$ cat src/rtl/mem_stage.sv
// mem_stage: RV32I memory-access stage between the EX/MEM register and write-back.
// Issues aligned loads/stores on a valid/ready data port. Misaligned accesses are trapped
// without a bus request. Load data is extracted and extended. Upstream is stalled while a
// load response is outstanding. Every write-back field leaves this stage through a flop.
module mem_stage #(
    parameter int ADDR_W    = 32,
    parameter int TO_CYCLES = 64
) (
    input  logic              clk,
    input  logic              rst,
    input  logic              in_valid_i,
    input  logic [31:0]       opr_res_i,
    input  logic [31:0]       rs2_data_i,
    input  logic [4:0]        rd_i,
    input  logic              wb_en_i,
    input  logic [1:0]        wb_sel_i,
    input  logic              mem_rd_i,
    input  logic              mem_wr_i,
    input  logic [2:0]        funct3_i,
    output logic              stall_o,
    output logic              dmem_req_valid_o,
    input  logic              dmem_req_ready_i,
    output logic              dmem_we_o,
    output logic [ADDR_W-1:0] dmem_addr_o,
    output logic [31:0]       dmem_wdata_o,
    output logic [3:0]        dmem_wstrb_o,
    input  logic              dmem_rvalid_i,
    input  logic [31:0]       dmem_rdata_i,
    output logic              wb_valid_o,
    output logic [31:0]       wb_opr_res_o,
    output logic [31:0]       wb_dmem_rdata_o,
    output logic [4:0]        wb_rd_o,
    output logic              wb_en_o,
    output logic [1:0]        wb_sel_o,
    output logic              misalign_o,
    output logic              bus_err_o
);

    typedef enum logic [0:0] {
        S_IDLE     = 1'b0,
        S_WAIT_RSP = 1'b1
    } state_t;

    // Counter only has to reach TO_CYCLES-1; keep at least one bit when the timeout is off.
    localparam int               CNT_W    = (TO_CYCLES < 2) ? 1 : $clog2(TO_CYCLES);
    localparam logic [CNT_W-1:0] CNT_LAST = CNT_W'(TO_CYCLES - 1);
    localparam logic             TO_EN    = (TO_CYCLES > 0);

    // Halfword needs addr[0]==0, word needs addr[1:0]==0; bytes are always aligned.
    function automatic logic is_misaligned(input logic [2:0] f3, input logic [1:0] a);
        case (f3[1:0])
            2'b01:   is_misaligned = a[0];
            2'b10:   is_misaligned = (a != 2'b00);
            default: is_misaligned = 1'b0;
        endcase
    endfunction

    // Byte strobes select the lane(s) written inside the word.
    function automatic logic [3:0] store_strb(input logic [2:0] f3, input logic [1:0] a);
        case (f3[1:0])
            2'b00:   store_strb = 4'b0001 << a;
            2'b01:   store_strb = a[1] ? 4'b1100 : 4'b0011;
            default: store_strb = 4'b1111;
        endcase
    endfunction

    // Replicate narrow store data across all lanes so the strobes pick the right one.
    function automatic logic [31:0] store_data(input logic [2:0] f3, input logic [31:0] d);
        case (f3[1:0])
            2'b00:   store_data = {4{d[7:0]}};
            2'b01:   store_data = {2{d[15:0]}};
            default: store_data = d;
        endcase
    endfunction

    // Pick the addressed byte/half out of the raw word and sign- or zero-extend it.
    function automatic logic [31:0] load_extend(input logic [2:0] f3, input logic [1:0] a,
                                                input logic [31:0] w);
        logic [7:0]  b;
        logic [15:0] h;
        case (a)
            2'b00:   b = w[7:0];
            2'b01:   b = w[15:8];
            2'b10:   b = w[23:16];
            default: b = w[31:24];
        endcase
        h = a[1] ? w[31:16] : w[15:0];
        case (f3)
            3'b000:  load_extend = {{24{b[7]}}, b};
            3'b001:  load_extend = {{16{h[15]}}, h};
            3'b100:  load_extend = {24'h000000, b};
            3'b101:  load_extend = {16'h0000, h};
            default: load_extend = w;
        endcase
    endfunction

    state_t           state_q, state_d;
    logic [CNT_W-1:0] cnt_q, cnt_d;
    logic             wb_valid_q, wb_valid_d;
    logic [31:0]      wb_opr_res_q, wb_opr_res_d;
    logic [31:0]      wb_rdata_q, wb_rdata_d;
    logic [4:0]       wb_rd_q, wb_rd_d;
    logic             wb_en_q, wb_en_d;
    logic [1:0]       wb_sel_q, wb_sel_d;
    logic             misalign_q, misalign_d;
    logic             bus_err_q, bus_err_d;
    logic             mem_op_s, mis_s, req_s, stall_s;

    // Request decode: a bus request is only raised from IDLE for an aligned memory op.
    always_comb begin
        mem_op_s = mem_rd_i | mem_wr_i;
        mis_s    = is_misaligned(funct3_i, opr_res_i[1:0]);
        req_s    = (state_q == S_IDLE) & in_valid_i & mem_op_s & ~mis_s;
    end

    // Data-port drive; fields come straight from the held EX/MEM inputs so they stay stable.
    always_comb begin
        dmem_req_valid_o = req_s;
        dmem_we_o        = req_s & mem_wr_i;
        dmem_addr_o      = {opr_res_i[ADDR_W-1:2], 2'b00};
        dmem_wdata_o     = store_data(funct3_i, rs2_data_i);
        if (req_s && mem_wr_i) begin
            dmem_wstrb_o = store_strb(funct3_i, opr_res_i[1:0]);
        end else begin
            dmem_wstrb_o = 4'b0000;
        end
    end

    // Next-state, timeout counter, stall and retire record for the write-back flops.
    always_comb begin
        state_d      = state_q;
        cnt_d        = cnt_q;
        stall_s      = 1'b0;
        wb_valid_d   = 1'b0;
        wb_en_d      = 1'b0;
        misalign_d   = 1'b0;
        bus_err_d    = 1'b0;
        wb_opr_res_d = opr_res_i;
        wb_rdata_d   = 32'h0000_0000;
        wb_rd_d      = rd_i;
        wb_sel_d     = wb_sel_i;
        case (state_q)
            S_IDLE: begin
                cnt_d = {CNT_W{1'b0}};
                if (in_valid_i && !mem_op_s) begin
                    wb_valid_d = 1'b1;
                    wb_en_d    = wb_en_i;
                end else if (in_valid_i && mis_s) begin
                    wb_valid_d = 1'b1;
                    misalign_d = 1'b1;
                end else if (req_s && mem_wr_i) begin
                    if (dmem_req_ready_i) begin
                        wb_valid_d = 1'b1;
                        wb_en_d    = wb_en_i;
                    end else begin
                        stall_s = 1'b1;
                    end
                end else if (req_s) begin
                    stall_s = 1'b1;
                    if (dmem_req_ready_i) begin
                        state_d = S_WAIT_RSP;
                    end else begin
                        state_d = S_IDLE;
                    end
                end else begin
                    wb_valid_d = 1'b0;
                end
            end
            S_WAIT_RSP: begin
                stall_s = 1'b1;
                cnt_d   = cnt_q + {{(CNT_W-1){1'b0}}, 1'b1};
                if (dmem_rvalid_i) begin
                    stall_s    = 1'b0;
                    wb_valid_d = 1'b1;
                    wb_en_d    = wb_en_i;
                    wb_rdata_d = load_extend(funct3_i, opr_res_i[1:0], dmem_rdata_i);
                    state_d    = S_IDLE;
                    cnt_d      = {CNT_W{1'b0}};
                end else if (TO_EN && (cnt_q == CNT_LAST)) begin
                    stall_s    = 1'b0;
                    wb_valid_d = 1'b1;
                    bus_err_d  = 1'b1;
                    state_d    = S_IDLE;
                    cnt_d      = {CNT_W{1'b0}};
                end else begin
                    state_d = S_WAIT_RSP;
                end
            end
            default: begin
                state_d = S_IDLE;
                cnt_d   = {CNT_W{1'b0}};
            end
        endcase
    end

    // State, counter and write-back registers; reset abandons any outstanding access.
    always_ff @(posedge clk) begin
        if (rst) begin
            state_q      <= S_IDLE;
            cnt_q        <= {CNT_W{1'b0}};
            wb_valid_q   <= 1'b0;
            wb_opr_res_q <= 32'h0000_0000;
            wb_rdata_q   <= 32'h0000_0000;
            wb_rd_q      <= 5'd0;
            wb_en_q      <= 1'b0;
            wb_sel_q     <= 2'b00;
            misalign_q   <= 1'b0;
            bus_err_q    <= 1'b0;
        end else begin
            state_q      <= state_d;
            cnt_q        <= cnt_d;
            wb_valid_q   <= wb_valid_d;
            wb_opr_res_q <= wb_opr_res_d;
            wb_rdata_q   <= wb_rdata_d;
            wb_rd_q      <= wb_rd_d;
            wb_en_q      <= wb_en_d;
            wb_sel_q     <= wb_sel_d;
            misalign_q   <= misalign_d;
            bus_err_q    <= bus_err_d;
        end
    end

    assign stall_o         = stall_s;
    assign wb_valid_o      = wb_valid_q;
    assign wb_opr_res_o    = wb_opr_res_q;
    assign wb_dmem_rdata_o = wb_rdata_q;
    assign wb_rd_o         = wb_rd_q;
    assign wb_en_o         = wb_en_q;
    assign wb_sel_o        = wb_sel_q;
    assign misalign_o      = misalign_q;
    assign bus_err_o       = bus_err_q;

endmodule

$ cat config.mk
export PLATFORM = asap7
export DESIGN_NAME = mem_stage
export DESIGN_NICKNAME = d
export VERILOG_FILES = /design/src/rtl/mem_stage.sv
export SDC_FILE = /design/constraint.sdc
export NUM_CORES = 1
export LEC_CHECK = 0
export CAP_MARGIN = 40
export CORE_ASPECT_RATIO = 0.6
export CORE_MARGIN = 2
export CORE_UTILIZATION = 48
export CORNER = TC
export DETAILED_ROUTE_END_ITERATION = 6
export DONT_BUFFER_PORTS = 1
export PLACE_DENSITY = 0.68
export SYNTH_ARGS = -nofsm -noshare
export SYNTH_HDL_FRONTEND = slang
export SYNTH_SLANG_ARGS = --single-unit
$ cat constraint.sdc
# times in ps, capacitances in fF
create_clock -name clk -period 200 [get_ports clk]
set_input_delay 20 -clock clk [delete_from_list [all_inputs] [get_ports clk]]
set_output_delay 20 -clock clk [all_outputs]
set_load 2 [all_outputs]
* Word level (Yosys, flattened, before mapping) *
Cells that the tools add are included.

word-level totals
  bits in writable memories = 0
  output and inout bits = 146
  memories = 0
  register bits = 82
  latch bits = 0
  memory bits (read-only) = 0
  input bits = 114
  word-level logic and storage cells = 77

operators by class
  reductions and logical operators = 11
  multiplexer cells = 38
  equality and inequality tests = 8
  divide/modulo/power cells = 0
  order comparisons = 0
  multiply operators = 0
  shift-type cells = 1
  add/subtract/negate cells = 1
  bitwise operators = 8

operators with widths
  cell                 count
  $pmux 32 s4          1
  $pmux 32 s2          1
  $pmux 8 s3           1
  $mux 1               23
  $mux 16              1
  $mux 6               2
  $pmux 6 s2           1
  $pmux 1 s2           5
  $reduce_or 3->1      3
  $mux 4               2
  $pmux 4 s2           1
  $add 6x1->6 const B  1
  $eq 3x3->1 const B   2
  $eq 6x6->1 const B   1
  $and 1x1->1          4
  $eq 2x1->1 const B   2
  $eq 2x2->1 const B   2
  $logic_not 2->1      2
  $shl 1x2->4 const A  1
  $eq 3x1->1 const B   1
  $logic_and 1x1->1    3
  $logic_not 3->1      1
  $not 1->1            3
  $reduce_bool 2->1    1
  other kinds (2)      2

* Depth between registers and ports, before layout *
Gate-level depths: netlist of run 1.

  word-level depth = 9
  depth in mapped cells = 7
  gate-level depth less buffers = 5

* Least setup slack after synthesis of run 1 *
OpenSTA, ideal clock, no wires.

  kind = flip-flop to output port
  from = register cnt_q[0]
  to = output port stall_o
  data required time = 180.0 ps
  setup slack = -31.0 ps
  stages on the path, launching flop included = 5
  arrival time = 211.0 ps
  buffers on the path = 0
  cell sequence = DFFHQNx1 OR3x1 OR2x2 OR3x1 AO22x1

between the ends
  word-level cells in the longest chain between the ends = 4

ends and longest elaborated chain
  item                      RTL line  text
  start: declaration        98        logic [CNT_W-1:0] cnt_q, cnt_d;
  start signal: assignment  200       cnt_q <= {CNT_W{1'b0}};
  start signal: assignment  211       cnt_q <= cnt_d;
  $eq 6x6->1                179       end else if (TO_EN && (cnt_q == CNT_LAST)) begin
  $mux 1                    179
  $mux 1                    172       if (dmem_rvalid_i) begin
  $pmux 1 s2                142       case (state_q)
  end: declaration          20        output logic stall_o,

No other way between the ends.

* Worst setup path after layout of run 1 *
  from = register cnt_q[1]
  to = output port stall_o

The elaborated chain is that of the path after synthesis.

==> summary.md, run 1 <==
| Metric | Value |
|---|---|
| GRT Residual Overflow | 0 |
| Number of distinct library cells after synthesis | 24 |
| Die area | 224 um2 |
| Flops & latches, synth | 82 |
| Chip Height | 12.4 um |
| Top-count cell post-synth | AND2x2 |
| Switch share | 23.7% |
| Post-synthesis xor/xnor area fraction | 0.849% |
| Crit path DAT | 249 ps |
| DP Area | 55.4 um2 |
| Final Core Density | 66.7% |
| Post-synth top cells | AND2x2 (104), INVx1 (91), DFFHQNx1 (82) |
| Setup ws final | -68.6 ps |
| CTS sink cnt | 82 |
| Synth area leader | DFFHQNx1 |
| Reg clk slew, reported paths | 28 ps |
| Largest family of logic cells by synthesized area | simple AND/OR/NAND/NOR gates |
| Crit share post-route | 134% |
| Most area-consuming cells after synthesis | DFFHQNx1 (42%), AND2x2 (16%), BUFx2 (8.1%), AO21x1 (7.3%), INVx1 (7.0%) |
| Finished Layout Cells | 742 |
| Inst Count DP | 508 |
| Largest net degree at the start of global routing | 43 |
| Avg Cell Area, Syn | 0.115 um2 |
| Worst slew pin tran | 92.5 ps |
| Switching power | 0.279 mW |
| Share of layout cells above drive strength 1 | 60.0% |
| Fin crit period | 269 ps |
| Routed WL | 1.76 mm |
| H-tree Lvls | 3 |
| Cell chosen for the clock root | BUFx4 |
| Avg WL per Cell | 2.37 um |
| Total core area | 113 um2 |
| Worst slew margin | 71.1% |
| Rows | 30 |
| Max Freq | 3.72 GHz |
| Drt pass-1 iters | 4 |
| Final Hold Violating Endpoints | 0 |
| Ys flop type | DFFHQNx1 |
| Skew final | 3.54 ps |
| Lkg Pwr | 71.8 nW |
| Hold Slack | 0.483 ps |
| Maxcap violations | 0 |
| Initial Utilization | 50.2% |
| RSZ-0062 raised after global routing | true |
| M3 GRT Util | 16.1% |
| Vias in the first global route | 4228 |
| Clk Latency, worst-skew pair | 64 ps |
| Compound-Gate Fraction of Synth Area | 18.7% |
| Overall routing resource usage | 8.32% |
| Hold WC Path Type | in2reg |
| Mapped Cells | 493 |
| Worst Setup Path Type | reg2out |
| Worst setup EP type | output port |
| # port buffers | 0 |
| Worst setup SP type | register |
| M2 Use GR | 14.8% |
| Fin nets | 791 |
| GP Congestion | 0.565 |
| Status | finished, violations left |
| M4 GRT Util | 6.40% |
| Area delta synth->final | 32.9% |
| Vias per inst | 6.56 |
| Syn. warnings | 1 |
| Final setup viols | 16 |
| Initial DRC count | 74 |
| IO Count | 260 |
| HPWL after DPL | 1.25 mm |
| CTS buffer count | 9 |
| Simple-gate area share of the yosys netlist | 22.6% |
| CP Max Fanout | 2 |
| Gate power share | 17.4% |
| Mapped Area | 56.7 um2 |
| Max clock buf depth | 2 |
| Fin area | 75.3 um2 |
| Global-route wire length before repair | 2.31 mm |
| Top cell type's share of synthesized area | 42.2% |
| Grt peak-use layer | M3 |
| Die X-Extent | 18.0 um |
| Setup TNS | -390 ps |
| CTS tree | done |
| Antenna Cells | 0 |
| DRC | 0 |
| PD cells | 15700 nW/um2 |
| Worst IR Drop VDD | 0.00612 V |
| Antenna-violating nets left | 0 |
| Power share of the clock group | 40.6% |
| Internal power | 0.902 mW |
| Register area share after synthesis | 42.2% |
| Failing checks | negative setup slack |
| Adder-Cell Fraction of Synth Area | 0% |
| Via count | 4871 |
| FFs w/ async S/R, synth | 0% |
| Reg power frac | 42.0% |
| Final slew viol count | 0 |
| Critical Path RT | 180 ps |
final cells by class:
class,instances,area [um2]
inverters,91,3.99
well taps,60,1.75
multi-input cells,254,24.2
fillers,535,37.5
flip-flops and latches,82,23.9
tie cells,2,0.0875
clock inverters,2,0.671
repair buffers,237,18.0
clock buffers,14,2.74
power by group through the flow:
stage / sequential, mW / clock, mW / combinational, mW
4_1_cts: 0.496 / 0.482 / 0.168
6_report: 0.496 / 0.480 / 0.205
5_1_grt: 0.497 / 0.496 / 0.215
3_5_place_dp: 0.516 / 0 / 0.126
3_3_place_gp: 0.516 / 0 / 0.126
2_1_floorplan: 0.516 / 0 / 0.142
flip-flops by register name (all words and copies together), names as in the netlist:
register,flops
wb_sel_o,2
wb_valid_o,1
wb_rd_o,5
state_q,1
wb_en_o,1
misalign_o,1
cnt_q,6
wb_dmem_rdata_o,32
wb_opr_res_o,32
bus_err_o,1
cell usage in the layout, fill, tap and decap left out, drive strengths merged, types with 3 or more instances in the layout:
| master | count |
|---|---|
| AND4 | 3 |
| DFFHQN | 82 |
| XOR2 | 3 |
| AO32 | 16 |
| AND2 | 105 |
| NAND2 | 7 |
| NOR2 | 6 |
| BUF | 251 |
| AO21 | 47 |
| OA211 | 6 |
| OR3 | 5 |
| OA21 | 32 |
| INV | 91 |
| AND3 | 14 |
| OR2 | 4 |
metal layers:
metal	wire length, um	vias to the layer above
M1	-	1865
M2	564	2352
M3	757	457
M4	263	197
M5	173	0
M6	0	0
M7	0	-
critical path, stage by stage, from the launching register on:
cell      delay, ps
DFFHQNx1         57
OR3x1            35
OR2x2            26
OR3x2            34
AO22x2           32
stage by stage:
stage,worst slack [ps],power (mW)
floorplan,-26.1,0.658
global placement,-8.43,0.642
detailed placement,-9.29,0.643
CTS,-70.3,1.15
global route,-79.6,1.21
finish,-68.6,1.18
what timing repair did:
item	in CTS	in global routing
endpoints found under the hold margin	82	70
pin swaps	6	8
resized for setup	8	3
endpoints found under the setup margin	9	28
hold buffers	108	101
setup buffers	6	3
path summary, 6_finish.rpt:
| kind | start | to | slack, ps | depth (start not counted) |
|---|---|---|---|---|
| max | cnt_q[1] | stall_o | -69 | 4 |
| min | rst | wb_valid_o | 0.5 | 4 |
| max reg2reg | cnt_q[1] | state_q | -24 | 6 |
| min reg2reg | cnt_q[3] | cnt_q[3] | 65 | 2 |
cell families (layout without fill, tap and decap cells):
kind of cell,Yosys count,after routing
other cells,1,2
xor+xnor,3,3
compound gates,106,106
buf+inv,156,344
flops,82,82
simple gates,145,145
Note: power is estimated with default switching activity, not from simulation.
==> inputs of run 2 (changes only) <==
- ABC_AREA: default -> 1
==> summary.md, run 2 <==
| Metric | Value |
|---|---|
| Status | finished, violations left |
| Failing checks | negative hold slack, negative setup slack |
| Max clock buf depth | 2 (unchanged) |
| Inst Count DP | 496 (-2.4%) |
| Crit path DAT | 239 ps (-10 ps) |
| CTS buffer count | 9 (unchanged) |
| Flops & latches, synth | 82 (unchanged) |
| Syn. warnings | 1 (unchanged) |
| Worst slew margin | 65.3% (-5.8 points) |
| Adder-Cell Fraction of Synth Area | 0% (unchanged) |
| Antenna Cells | 0 (unchanged) |
| Top-count cell post-synth | INVx1 |
| Highest routed layer | M5 |
| HPWL after DPL | 1.24 mm (-0.75%) |
| Most frequent cells in the layout | BUFx2 (227), INVx1 (89), DFFHQNx1 (82), AND2x2 (58), AOI21x1 (37) |
| Largest net degree at the start of global routing | 40 (-7.0%) |
| H-tree Lvls | 3 (unchanged) |
| Fin nets | 791 (unchanged) |
| Antenna-violating nets left | 0 (unchanged) |
| Reg clk slew, reported paths | 28 ps (about the same) |
| DP Area | 56.5 um2 (+2.0%) |
| Hold path cells | 3 (-1) |
| Post-synth top cells | INVx1 (91), DFFHQNx1 (82), AND2x2 (58) |
| Fin crit period | 259 ps (-9.86 ps) |
| Skew final | 3.82 ps (+0.276 ps) |
| Chip Height | 12.5 um (+0.43%) |
| Total core area | 114 um2 (+0.78%) |
| Critical Path RT | 180 ps (about the same) |
| M3 WL | 751 um (-0.79%) |
| Via count | 4787 (-1.7%) |
| Hold Slack | -34.5 ps (-35.0 ps) |
| Avg Cell Area, Syn | 0.121 um2 (+5.1%) |
| DRT M2 WL | 525 um (-6.9%) |
| Ys flop type | DFFHQNx1 |
| Hold EP | wb_en_o |
| Post-synthesis xor/xnor area fraction | 0.838% (-0.011 points) |
| DR WL M4 | 253 um (-3.8%) |
| Die X-Extent | 18.1 um (+0.50%) |
| Worst setup EP type | output port |
| Final slew viol count | 0 (unchanged) |
| Reg2reg start | cnt_q[0] |
| Drt pass-1 iters | 4 (unchanged) |
| Initial DRC count | 105 (+42%) |
| Hold WC Path Type | in2reg |
| Global-route wire length before repair | 2.18 mm (-5.8%) |
| R2r setup slk | -6 ps (+19 ps) |
| Max Freq | 3.86 GHz (+3.8%) |
| Largest family of logic cells by synthesized area | compound AO/OA/AOI/OAI gates |
| Number of distinct library cells after synthesis | 30 (+25%) |
| Worst R2R End | cnt_q[4] |
| # port buffers | 0 (unchanged) |
| Worst IR Drop VDD | 0.00549 V (-10%) |
| Register area share after synthesis | 41.6% (-0.54 points) |
| Cell chosen for the clock root | BUFx4 |
| PD cells | 13900 nW/um2 (-11%) |
| Die area | 226 um2 (+0.94%) |
| Overall routing resource usage | 7.86% (-0.46 points) |
| FILL cells | 579 (+8.2%) |
| Synth area leader | DFFHQNx1 |
| Mapped Area | 57.4 um2 (+1.3%) |
| Routed WL | 1.68 mm (-4.5%) |
| Maxcap violations | 0 (unchanged) |
| IO Count | 260 (unchanged) |
| FFs w/ async S/R, synth | 0% (unchanged) |
| CTS sink cnt | 82 (unchanged) |
| Reg2Reg Depth | 7 (+1) |
| Mapped Cells | 475 (-3.7%) |
| Setup ws final | -58.8 ps (+9.86 ps) |
| Final setup viols | 9 (-7) |
| Tot Pwr | 1.05 mW (-11%) |
| RSZ-0062 raised after global routing | true |
| GP Congestion | 0.561 (-0.85%) |
| Commonest non-fill, non-tap cell in the layout | BUFx2 |
| Worst slew pin tran | 111 ps (+18.6 ps) |
| Clk Latency, worst-skew pair | 64 ps (about the same) |
| GRT Residual Overflow | 0 (unchanged) |
| Share of layout cells above drive strength 1 | 51.8% (-8.2 points) |
| Top cell type's share of synthesized area | 41.6% (-0.54 points) |
| Crit share post-route | 129% (-4.9 points) |
| Avg WL per Cell | 2.26 um (-4.5%) |
| Most area-consuming cells after synthesis | DFFHQNx1 (42%), AND2x2 (8.8%), AOI21x1 (7.5%), BUFx2 (7.1%), INVx1 (6.9%) |
| Finished Layout Cells | 742 (unchanged) |
| Compound-Gate Fraction of Synth Area | 20.9% (+2.2 points) |
| Area delta synth->final | 32.1% |
| Simple-gate area share of the yosys netlist | 20.6% (-2.0 points) |
| Vias per inst | 6.45 (-1.7%) |
| CP Max Fanout | 6 (+4) |
| CTS tree | done |
| Vias in the first global route | 4016 (-5.0%) |
| Final Hold Violating Endpoints | 28 (+28) |
| DRC | 0 (unchanged) |
| Rows | 30 (unchanged) |
| Worst Setup Path Type | reg2out |
| Initial Utilization | 50.5% (+0.25 points) |
| Worst hold start | wb_en_i |
| Lkg Pwr | 66.0 nW (-8.0%) |
| Setup TNS | -396 ps (-5.42 ps) |
| Worst setup SP type | register |
| Fin area | 75.8 um2 (+0.68%) |
-- run 2: changes by cell type after synthesis, moves of 4 or more --
cell	change
AO221x1	+8
NAND2x1	+25
OA211x2	-5
OAI21x1	+5
AO21x1	-25
BUFx2	-7
NOR2x1	+11
OR2x2	-4
OA21x2	-20
AOI21x1	+36
AO32x1	-16
AND2x2	-46
AOI22x1	+15
-- run 2: repair_timing --
action,4_1_cts,5_1_grt
setup buffers,2,3
endpoints found under the hold margin,81,81
resized for setup,2,3
pin swaps,1,1
hold buffers,103,124
endpoints found under the setup margin,8,14
-- run 2: area by class of cell --
type	count	area (um2)	share of cell area [%]
Tie cell	2	0.0875	0.115
Sequential cell	82	23.9	31.5
Inverter	95	4.34	5.73
Multi-Input combinational cell	236	24.4	32.1
Clock inverter	6	1.06	1.40
Clock buffer	10	1.36	1.79
Tap cell	60	1.75	2.31
Timing Repair Buffer	251	18.9	25.0
-- run 2: worst max path at each step --
stage,startpoint,end,slack (ps)
floorplan,cnt_q[0],state_q,-22
global placement,cnt_q[0],cnt_q[0],3
detailed placement,cnt_q[0],cnt_q[0],0.7
CTS,state_q,dmem_wstrb_o[0],-61
global route,state_q,dmem_wstrb_o[2],-70
finish,state_q,dmem_wstrb_o[0],-59
-- run 2: cells by family (layout without fill, tap and decap cells) --
group           after synthesis  in the layout
buf+inv                     156            362
simple gates                129            129
compound gates              104            104
flops                        82             82
xor+xnor                      3              3
other cells                   1              2
-- run 2: per-stage QoR --
step                      setup WS, ps  utilization, %
final                            -58.8            66.7
after global routing             -70.1            66.7
after CTS                        -60.9            58.5
after detailed placement         0.743            49.6
after global placement            3.20            49.6
after floorplan                  -22.1               -
-- run 2: report_power, final --
part           internal [mW]  switching (mW)  total (mW)
Sequential             0.492         0.00429       0.496
Clock                  0.151           0.195       0.346
Combinational          0.111           0.102       0.212
Total                  0.754           0.301        1.05
-- run 2: worst max-delay path, cell delays in order, from the launching register on --
cell      delay, ps
DFFHQNx1         59
NAND2x1          19
NOR2x1           16
NAND3x1          26
NOR2x2           24
AND2x2           29
-- run 2: layer usage --
metal,vias to the layer above,global-route usage (%)
M1,1829,-
M2,2311,14.3
M3,449,14.4
M4,198,5.60
M5,0,4.73
M6,0,0
M7,-,0
